**src/rtl/phase_cal_pkg.sv**
```systemverilog
// rtl/phase_cal_pkg.sv - state encoding, width default and saturation helper for the phase scheduler
package phase_cal_pkg;

    localparam int PH_W_DEF = 16;

    typedef enum logic [2:0] {
        IDLE    = 3'd0,
        SETTLE  = 3'd1,
        CLEAR   = 3'd2,
        MEASURE = 3'd3,
        CAPTURE = 3'd4,
        DONE    = 3'd5
    } state_t;

    // Clamp a signed value into the range of a w-bit two's complement number (w < 32).
    function automatic logic signed [31:0] sat(input logic signed [31:0] v, input int w);
        logic signed [31:0] hi;
        logic signed [31:0] lo;
        hi = (32'sd1 <<< (w - 1)) - 32'sd1;
        lo = -(32'sd1 <<< (w - 1));
        if (v > hi)
            sat = hi;
        else if (v < lo)
            sat = lo;
        else
            sat = v;
    endfunction

endpackage

```
**src/rtl/phase_meas_scheduler_if.sv**
```systemverilog
// rtl/phase_meas_scheduler_if.sv - control-loop and detector signal bundle; cal_offset exists only with PHASE_CAL_OFFSET_EN
interface phase_meas_scheduler_if #(
    parameter int PH_W = 16
);
    logic                   start;
    logic                   abort;
    logic                   busy;
    logic                   det_clr;
    logic                   det_en;
    logic signed [PH_W-1:0] det_phase;
    logic                   det_valid;
    logic signed [PH_W-1:0] res_phase;
    logic                   res_valid;
    logic                   res_err;
`ifdef PHASE_CAL_OFFSET_EN
    logic signed [PH_W-1:0] cal_offset;

    modport master (
        input  start, abort, det_phase, det_valid, cal_offset,
        output busy, det_clr, det_en, res_phase, res_valid, res_err
    );
    modport slave (
        output start, abort, det_phase, det_valid, cal_offset,
        input  busy, det_clr, det_en, res_phase, res_valid, res_err
    );
`else
    modport master (
        input  start, abort, det_phase, det_valid,
        output busy, det_clr, det_en, res_phase, res_valid, res_err
    );
    modport slave (
        output start, abort, det_phase, det_valid,
        input  busy, det_clr, det_en, res_phase, res_valid, res_err
    );
`endif
endinterface

```
**src/rtl/phase_avg_acc.sv**
```systemverilog
// rtl/phase_avg_acc.sv - signed window accumulator with shift-divide; PHASE_CAL_OFFSET_EN adds saturating offset
module phase_avg_acc
    import phase_cal_pkg::*;
#(
    parameter int PH_W     = PH_W_DEF,
    parameter int AVG_LOG2 = 3
) (
    input  logic                   clk,
    input  logic                   rst,
    input  logic                   clr,
    input  logic                   add,
    input  logic                   load,
    input  logic signed [PH_W-1:0] phase,
`ifdef PHASE_CAL_OFFSET_EN
    input  logic signed [PH_W-1:0] cal_offset,
`endif
    output logic signed [PH_W-1:0] res_phase
);
    localparam int AW = PH_W + AVG_LOG2;

    logic signed [AW-1:0]   acc;
    logic signed [PH_W-1:0] avg;
    logic signed [PH_W-1:0] res_next;

    // The mean of 2^AVG_LOG2 PH_W-bit samples always fits back into PH_W bits.
    assign avg = PH_W'(acc >>> AVG_LOG2);

`ifdef PHASE_CAL_OFFSET_EN
    logic signed [31:0] diff;
    assign diff     = 32'(avg) - 32'(cal_offset);
    assign res_next = PH_W'(sat(diff, PH_W));
`else
    assign res_next = avg;
`endif

    always_ff @(posedge clk) begin
        if (rst) begin
            acc       <= '0;
            res_phase <= '0;
        end else begin
            if (clr)
                acc <= '0;
            else if (add)
                acc <= acc + AW'(phase);
            if (load)
                res_phase <= res_next;
        end
    end
endmodule

```
**src/rtl/phase_meas_scheduler.sv**
```systemverilog
// rtl/phase_meas_scheduler.sv - settle/clear/measure/capture sequencer averaging 2^AVG_LOG2 detector windows; option PHASE_CAL_OFFSET_EN
module phase_meas_scheduler
    import phase_cal_pkg::*;
#(
    parameter int SETTLE_CYC = 1000,
    parameter int WIN_CYC    = 50000,
    parameter int TMO_CYC    = 255,
    parameter int AVG_LOG2   = 3,
    parameter int PH_W       = PH_W_DEF
) (
    input  logic                    clk,
    input  logic                    rst,
    phase_meas_scheduler_if.master  bus
);
    localparam int M1   = (SETTLE_CYC > WIN_CYC) ? SETTLE_CYC : WIN_CYC;
    localparam int MAXC = (M1 > TMO_CYC) ? M1 : TMO_CYC;
    localparam int CW   = $clog2(MAXC + 1);
    localparam int WW   = AVG_LOG2 + 1;
    localparam logic [WW-1:0] LAST_WIN = WW'((1 << AVG_LOG2) - 1);

    state_t        state;
    logic [CW-1:0] cnt;
    logic [WW-1:0] win_cnt;
    logic          busy, det_clr, det_en, res_valid, res_err;

    assign bus.busy      = busy;
    assign bus.det_clr   = det_clr;
    assign bus.det_en    = det_en;
    assign bus.res_valid = res_valid;
    assign bus.res_err   = res_err;

    phase_avg_acc #(.PH_W(PH_W), .AVG_LOG2(AVG_LOG2)) u_acc (
        .clk        (clk),
        .rst        (rst),
        .clr        (bus.abort || state == IDLE),
        .add        (!bus.abort && state == CAPTURE && bus.det_valid),
        .load       (!bus.abort && state == DONE),
        .phase      (bus.det_phase),
`ifdef PHASE_CAL_OFFSET_EN
        .cal_offset (bus.cal_offset),
`endif
        .res_phase  (bus.res_phase)
    );

    always_ff @(posedge clk) begin
        if (rst) begin
            state     <= IDLE;
            cnt       <= '0;
            win_cnt   <= '0;
            busy      <= 1'b0;
            det_clr   <= 1'b0;
            det_en    <= 1'b0;
            res_valid <= 1'b0;
            res_err   <= 1'b0;
        end else begin
            det_clr   <= 1'b0;
            res_valid <= 1'b0;
            res_err   <= 1'b0;
            if (bus.abort) begin
                state   <= IDLE;
                cnt     <= '0;
                win_cnt <= '0;
                busy    <= 1'b0;
                det_en  <= 1'b0;
            end else begin
                case (state)
                    IDLE: if (bus.start) begin
                        state <= SETTLE;
                        cnt   <= '0;
                        busy  <= 1'b1;
                    end
                    SETTLE: if (cnt == CW'(SETTLE_CYC - 1)) begin
                        state   <= CLEAR;
                        cnt     <= '0;
                        det_clr <= 1'b1;
                    end else begin
                        cnt <= cnt + 1'b1;
                    end
                    CLEAR: begin
                        state  <= MEASURE;
                        cnt    <= '0;
                        det_en <= 1'b1;
                    end
                    MEASURE: if (cnt == CW'(WIN_CYC - 1)) begin
                        state  <= CAPTURE;
                        cnt    <= '0;
                        det_en <= 1'b0;
                    end else begin
                        cnt <= cnt + 1'b1;
                    end
                    CAPTURE: if (bus.det_valid) begin
                        cnt     <= '0;
                        win_cnt <= win_cnt + 1'b1;
                        if (win_cnt == LAST_WIN) begin
                            state <= DONE;
                        end else begin
                            state   <= CLEAR;
                            det_clr <= 1'b1;
                        end
                    end else if (cnt == CW'(TMO_CYC - 1)) begin
                        // Detector never answered: end the run without a result.
                        state   <= IDLE;
                        cnt     <= '0;
                        win_cnt <= '0;
                        busy    <= 1'b0;
                        res_err <= 1'b1;
                    end else begin
                        cnt <= cnt + 1'b1;
                    end
                    DONE: begin
                        state     <= IDLE;
                        win_cnt   <= '0;
                        busy      <= 1'b0;
                        res_valid <= 1'b1;
                    end
                    default: state <= IDLE;
                endcase
            end
        end
    end
endmodule

```
**src/flat_wrapper.sv**
```systemverilog
// flat-port wrapper written by rule: the top's interface ports become plain ports
module phase_meas_scheduler_flat import phase_cal_pkg::*;
#(
    parameter int SETTLE_CYC = 1000,
    parameter int WIN_CYC    = 50000,
    parameter int TMO_CYC    = 255,
    parameter int AVG_LOG2   = 3,
    parameter int PH_W       = PH_W_DEF
)
  (clk, rst, bus_start, bus_abort, bus_det_phase, bus_det_valid, bus_busy, bus_det_clr, bus_det_en, bus_res_phase, bus_res_valid, bus_res_err);
  phase_meas_scheduler_if #(.PH_W(PH_W)) bus_i ();
  input  logic clk;
  input  logic rst;
  input wire logic [$bits(bus_i.start)-1:0] bus_start;
  input wire logic [$bits(bus_i.abort)-1:0] bus_abort;
  input wire logic [$bits(bus_i.det_phase)-1:0] bus_det_phase;
  input wire logic [$bits(bus_i.det_valid)-1:0] bus_det_valid;
  output wire logic [$bits(bus_i.busy)-1:0] bus_busy;
  output wire logic [$bits(bus_i.det_clr)-1:0] bus_det_clr;
  output wire logic [$bits(bus_i.det_en)-1:0] bus_det_en;
  output wire logic [$bits(bus_i.res_phase)-1:0] bus_res_phase;
  output wire logic [$bits(bus_i.res_valid)-1:0] bus_res_valid;
  output wire logic [$bits(bus_i.res_err)-1:0] bus_res_err;
  assign bus_i.start = bus_start;
  assign bus_i.abort = bus_abort;
  assign bus_i.det_phase = bus_det_phase;
  assign bus_i.det_valid = bus_det_valid;
  assign bus_busy = bus_i.busy;
  assign bus_det_clr = bus_i.det_clr;
  assign bus_det_en = bus_i.det_en;
  assign bus_res_phase = bus_i.res_phase;
  assign bus_res_valid = bus_i.res_valid;
  assign bus_res_err = bus_i.res_err;
  phase_meas_scheduler #(.SETTLE_CYC(SETTLE_CYC), .WIN_CYC(WIN_CYC), .TMO_CYC(TMO_CYC), .AVG_LOG2(AVG_LOG2), .PH_W(PH_W)) u_core (.clk(clk), .rst(rst), .bus(bus_i));
endmodule
```
**config.mk**
```make
export PLATFORM = ihp-sg13g2
export DESIGN_NAME = phase_meas_scheduler_flat
export DESIGN_NICKNAME = d
export VERILOG_FILES = /design/src/rtl/phase_cal_pkg.sv /design/src/rtl/phase_meas_scheduler_if.sv /design/src/rtl/phase_avg_acc.sv /design/src/rtl/phase_meas_scheduler.sv /design/src/flat_wrapper.sv
export SDC_FILE = /design/constraint.sdc
export NUM_CORES = 1
export LEC_CHECK = 0
export ABC_AREA = 1
export BUFFER_PORTS_ARGS = -buffer_cell sg13g2_buf_2
export CORE_MARGIN = 20
export CORE_UTILIZATION = 55
export CTS_CLUSTER_DIAMETER = 100
export DETAILED_ROUTE_END_ITERATION = 16
export PLACE_DENSITY = 0.8
export SKIP_CTS_REPAIR_TIMING = 1
export SYNTH_ARGS = -nofsm -noshare
export SYNTH_HDL_FRONTEND = slang
export SYNTH_SLANG_ARGS = --single-unit
export TNS_END_PERCENT = 30
```
**constraint.sdc**
```tcl
create_clock -name clk -period 4.6 [get_ports clk]
set_input_delay 0.46 -clock clk [delete_from_list [all_inputs] [get_ports clk]]
set_output_delay 0.46 -clock clk [all_outputs]
set_load 0.02 [all_outputs]
```
==> impl_metrics.ini, run 1 <==
[timing]
rsz0062_at_grt = no
fin_setup_tns_ns = 0
worst-slew-pin-transition_ns = 0.299
finalSetupViolCount = 0
drv_fanout = 1
finClkSkew_ns = 0.00231
max_freq_mhz = 511
holdWs_ns = 0.273
final_hold_viol_count = 0
fin_ws_ns = 2.64
finalCritPeriodShare = 0.425
slew_violations = 0
timing.final.crit_period_ns = 1.96
max-slew-margin-rel = 0.881

[power]
ir_drop_mv = 1.67
p_leak_nw = 270
total_power_mw = 1.20
power.density_nw_per_um2 = 155

[detailed_routing]
via_per_inst = 5.29
postRouteWirelength_um = 11000
dr.pass1.iters = 4
wl_per_cell_um = 18.3
drc_errors = 0
vias = 3171
drt_iter0_drc = 162
antenna_left = 0

[worst_setup_path]
setup.worst_path.class = reg2reg
worstPathArrival_ns = 2.17
worstPathRequired_ns = 4.82
crit_path_end_kind = flip-flop
worstRegToRegCells = 21
startpoint_type = flip-flop
cp_max_fo = 3

[grt]
globalRoute.totalOverflow = 0
grt_pass1_vias = 3274
grt_start_max_net_pins = 17
grt_pass1_wl_um = 18300
grt.total_usage = 0.0723
antenna_found_initial = 0

[clock_tree]
cts_tree = done
insertion_delay_ns = 0.33
cts_htree_levels = 4
clock-sinks = 63
cts_buffers = 17
root_buffer = buf_4
path_clk_slew_ns = 0.03
clk_path_buf_depth = 2

[layout]
nNetsFinal = 622
multi_input_area_sq_um = 2950
drive_gt1_frac = 0.125
n_antenna_cell = 0
fillerInstances = 582
syn2layout_area_growth_pct = 18.6
layout_commonest_cell = inv_1
final_cell_mix = 70 x inv_1, 63 x dfrbpq_1, 63 x tiehi, 62 x nand2_1, 59 x a21oi_1
register_area_sq_um = 3090

[synthesis]
synthMuxAreaShare = 0
ys_ff_latch = 63
synth-compound-area-share = 0.157
synthSimpleGateAreaFrac = 0.249
yosys_warnings = 1
synth_cell_types = 28
synthCells = 476
syn_area_sq_um = 6550
synth_area_per_cell_sq_um = 13.8
synth-xor-area-share = 0.0443
seq_area_frac_synth = 0.471
synth_comb_area_leader = simple AND/OR/NAND/NOR gates

[floorplanning]
die_area_sq_um = 22200
rows = 28
initial_core_util = 0.570
fp.dieW_um = 149
core_area_sq_um = 11500
tap_cells = 0
fp.dieH_um = 149
io-pin-count = 42

[placement]
gp_congestion = 0.505
post-dp-hpwl_um = 8720
port_buffers = 41
preCtsSetupSlack_ns = 2.31

[hold_path]
min_path_cells = 2
holdCritPathClass = in2reg

[outcome]
violations = max-fanout violations
status = complete, but fails checks

[run]
maxCapViolations = 0
-- layout make-up --
type,instances,share of cell area
Sequential cell,63,0.397
Multi-Input combinational cell,329,0.380
Timing Repair Buffer,58,0.0638
Tie cell,63,0.0589
Clock buffer,17,0.0505
Inverter,69,0.0484
Clock inverter,1,0.000701
-- where the power goes --
part           internal [mW]  switching [mW]
clock                  0.262           0.147
sequential             0.743         0.00102
combinational         0.0178          0.0336
-- cells in the mapped netlist, drive strengths merged --
cell    count  area share
nand2      71       0.084
inv        69       0.057
dfrbpq     63        0.47
a21oi      61       0.086
nor2       53       0.059
o21ai      50       0.069
nor3       19       0.026
nand3      17       0.024
buf        14       0.019
xnor2      14       0.031
nand2b     11       0.015
nor2b       8       0.012
or2         6      0.0094
xor2        6       0.013
nor4        4      0.0067
nand4       3      0.0050
and2        2      0.0028
and3        2      0.0039
a21o        1      0.0019
nand3b      1      0.0019
tiehi       1      0.0011
-- path summary, 6_finish.rpt --
path / from / to / slack [ns]
hold / removal: rst / u_core.bus.res_valid$_SDFF_PP0_ / 0.27
setup reg to reg: u_core.u_acc.acc[1]$_SDFFE_PP0P_ / u_core.u_acc.acc[17]$_SDFFE_PP0P_ / 2.64
setup / recovery: u_core.u_acc.acc[1]$_SDFFE_PP0P_ / u_core.u_acc.acc[17]$_SDFFE_PP0P_ / 2.64
hold reg to reg: u_core.u_acc.res_phase[6]$_SDFFE_PP0P_ / u_core.u_acc.res_phase[6]$_SDFFE_PP0P_ / 0.28
-- cells by family after synthesis --
group | Yosys count
and+or+nand+nor | 197
DFF | 63
buffers and inverters | 83
AOI/OAI and AO/OA | 112
other | 1
xor gates and xnor gates | 20
-- flip-flops by register name, indices dropped and copies added (netlist names) --
register / cells
u_core.bus.busy: 1
u_core.bus.det_clr: 1
u_core.bus.det_en: 1
u_core.bus.res_err: 1
u_core.bus.res_valid: 1
u_core.cnt: 16
u_core.state: 3
u_core.u_acc.acc: 19
u_core.u_acc.res_phase: 16
u_core.win_cnt: 4
-- worst max-delay path: stages, from the launching register on --
cell and delay, ns:
dfrbpq_1 0.21, nor2_1 0.07, o21ai_1 0.17, nand2_2 0.08, nand2_2 0.05, nand2_2 0.05
nand3_1 0.06, nand3_1 0.12, nand2_2 0.05, nand3_1 0.10, nand3_1 0.07, nand3_1 0.09
nand2_2 0.05, nand3_1 0.10, nand2_2 0.05, nand3_1 0.10, nand2_2 0.06, nand2_2 0.06
o21ai_1 0.12, nor2_1 0.07, nor2_2 0.06, a21oi_2 0.05
-- per-layer routing --
metal   global-route usage  routed length [um]  up-vias
Metal2               0.178                5870     1341
Metal5                   0                   0        -
Metal3               0.118                4840       58
Metal4                   0                 258        0
Metal1                   -                   -     1772
-- per-stage QoR --
| step | util | std cells | instance area [sq um] |
|---|---|---|---|
| 2_1_floorplan | - | 538 | 7000 |
| 3_3_place_gp | 0.642 | 582 | 7370 |
| 3_5_place_dp | 0.642 | 582 | 7370 |
| 4_1_cts | 0.676 | 600 | 7770 |
| 5_1_grt | 0.676 | 600 | 7770 |
| 6_report | 0.676 | 600 | 7770 |
Power figures use the tool's default switching activity.
==> inputs of run 2 (changes only) <==
==> constraint.sdc (replaced) <==
create_clock -name clk -period 2.02 [get_ports clk]
set_input_delay 0.202 -clock clk [delete_from_list [all_inputs] [get_ports clk]]
set_output_delay 0.202 -clock clk [all_outputs]
set_load 0.02 [all_outputs]
==> run 2 against run 1 <==
  * The run still ends with max-fanout violations unresolved
  * Sequential power rose by 130%
  * Maximum frequency up 0.11%
  * Sequential share of layout area fell by 0.33 points
  * Power is 130% higher
  * Cell count rose by 1.3%
  * Core utilization grew 0.65 points
  * Clock power up 130%
  * Combinational power grew 130%
  * Critical path type unchanged
  * Largest cell class unchanged
  * Largest power group unchanged
==> impl_metrics.ini, run 2 (synthesis results as in run 1) <==
[outcome]
status = complete, but fails checks
violations = max-fanout violations

[power]
intPower_mw = 2.33
power.density_nw_per_um2 = 350
p_clk_frac = 0.340
p_leak_nw = 259
comb_power_share = 0.043
switchingPower_uw = 417
seqPwrFrac = 0.617
switching_share = 0.152
ir_drop_mv = 3.63

[placement]
gp_congestion = 0.503
post-dp-hpwl_um = 8840
dpl_cell_area_sq_um = 7380
dp_cells = 583
port_buffers = 41

[floorplanning]
fp.dieH_um = 149
rows = 28
io-pin-count = 42
die_area_sq_um = 22200
tap_cells = 0
initial_core_util = 0.570
core_area_sq_um = 11500
fp.dieW_um = 149

[clock_tree]
path_clk_slew_ns = 0.03
cts_tree = done
clock-sinks = 63
clk_path_buf_depth = 2
insertion_delay_ns = 0.33
cts_htree_levels = 4
root_buffer = buf_4
cts_buffers = 17

[layout]
syn2layout_area_growth_pct = 19.7
layout_commonest_cell = inv_1
largest_reg_flops = 19
final_cell_mix = 70 x inv_1, 63 x tiehi, 62 x nand2_1, 61 x dfrbpq_1, 59 x a21oi_1
reg.largest.list = u_core.u_acc.acc (19), u_core.cnt (16), u_core.u_acc.res_phase (16)
fin_area_sq_um = 7840
nNetsFinal = 630
final_core_util = 0.683
instances_no_fill = 608
drive_gt1_frac = 0.128
max_flop_register = u_core.u_acc.acc
n_antenna_cell = 0

[grt]
grt_pass1_vias = 3212
grt.total_usage = 0.0723
grt_start_max_net_pins = 17
grt_pass1_wl_um = 18100
globalRoute.totalOverflow = 0
antenna_found_initial = 0

[detailed_routing]
wl_per_cell_um = 18.3
wl_metal4_um = 381
metal2_length_um = 5790
via_per_inst = 5.39
drc_errors = 0
wl_metal3_um = 4960
drt_iter0_drc = 181
dr.pass1.iters = 4
vias = 3277
antenna_left = 0
postRouteWirelength_um = 11200

[timing]
finalCritPeriodShare = 0.967
max_freq_mhz = 512
timing.final.crit_period_ns = 1.95
holdWs_ns = 0.113
final_hold_viol_count = 0
drv_fanout = 1
fin_setup_tns_ns = 0
rsz0062_at_grt = yes
finalSetupViolCount = 0
slew_violations = 0
max-slew-margin-rel = 0.882
finClkSkew_ns = 0.00856
worst-slew-pin-transition_ns = 0.296

[worst_setup_path]
slowest_stage = dfrbpq_1
cp_max_fo = 3
setup.worst_path.class = reg2reg
worstPathCellList = xor2_1, nand2_2, nand2_2, nand2_2, nand3_1, nand3_1, nand2_2, nand3_1, nand3_1, nand3_1, nand2_2, nand3_1, nand2_2, nand3_1, nand2_2, nand4_1, nand2_1, nand2_1, nor2b_1, nor2b_2
path_buf_inv = 0
cp_top_family = simple AND/OR/NAND/NOR gates
startpoint_type = flip-flop
worstPathRequired_ns = 2.23
worstPathArrival_ns = 2.16
cpPeakStageDelay_ns = 0.20
crit_path_end_kind = flip-flop

[hold_path]
holdCritPathClass = in2reg

[run]
maxCapViolations = 0
-- run 2: cell types whose count changed in the layout (fill, tap and decap cells not counted), sizes merged --
| cell | before | now |
|---|---|---|
| dlygate4sd3 | 0 | 1 |
| buf | 75 | 82 |
-- run 2: area by class of cell --
class | instances | area [sq um]
Sequential cell | 63 | 3090
Fill cell | 624 | 3640
Tie cell | 63 | 457
Multi-Input combinational cell | 329 | 2960
Clock inverter | 1 | 5.44
Timing Repair Buffer | 66 | 562
Inverter | 69 | 376
Clock buffer | 17 | 392
-- run 2: worst min-delay path, cell delays in order --
cell	delay [ns]
buf_2	0.07
a21oi_1	0.09
nor3_1	0.05
-- run 2: worst paths after layout --
| check | slack [ns] | startpoint | depth (start not counted) | end |
|---|---|---|---|---|
| setup / recovery | 0.07 | u_core.u_acc.acc[2]$_SDFFE_PP0P_ | 20 | u_core.u_acc.acc[18]$_SDFFE_PP0P_ |
| hold / removal | 0.11 | bus_det_phase[0] | 3 | u_core.u_acc.acc[0]$_SDFFE_PP0P_ |
| setup reg to reg | 0.07 | u_core.u_acc.acc[2]$_SDFFE_PP0P_ | 20 | u_core.u_acc.acc[18]$_SDFFE_PP0P_ |
| hold reg to reg | 0.28 | u_core.u_acc.res_phase[6]$_SDFFE_PP0P_ | 2 | u_core.u_acc.res_phase[6]$_SDFFE_PP0P_ |
-- run 2: power groups by stage --
stage | Sequential [mW] | Clock (mW) | Combinational (mW)
final | 1.69 | 0.935 | 0.118
after CTS | 1.69 | 0.958 | 0.114
after global placement | 1.71 | 0 | 0.110
after global routing | 1.69 | 1.01 | 0.134
after floorplan | 1.71 | 0 | 0.0793
after detailed placement | 1.71 | 0 | 0.113
-- run 2: stage by stage --
stage          total power [mW]  setup slack (ns)
6_report                   2.75            0.0667
4_1_cts                    2.77            0.0495
3_3_place_gp               1.82            0.0775
2_1_floorplan              1.79             0.287
5_1_grt                    2.83            -0.162
3_5_place_dp               1.82          -0.00865
-- run 2: layer usage --
metal	vias to the layer above	track usage	share of wire
Metal5	-	0	0.0020
Metal4	4	0	0.034
Metal3	76	0.117	0.44
Metal2	1405	0.179	0.52
Metal1	1792	-	-
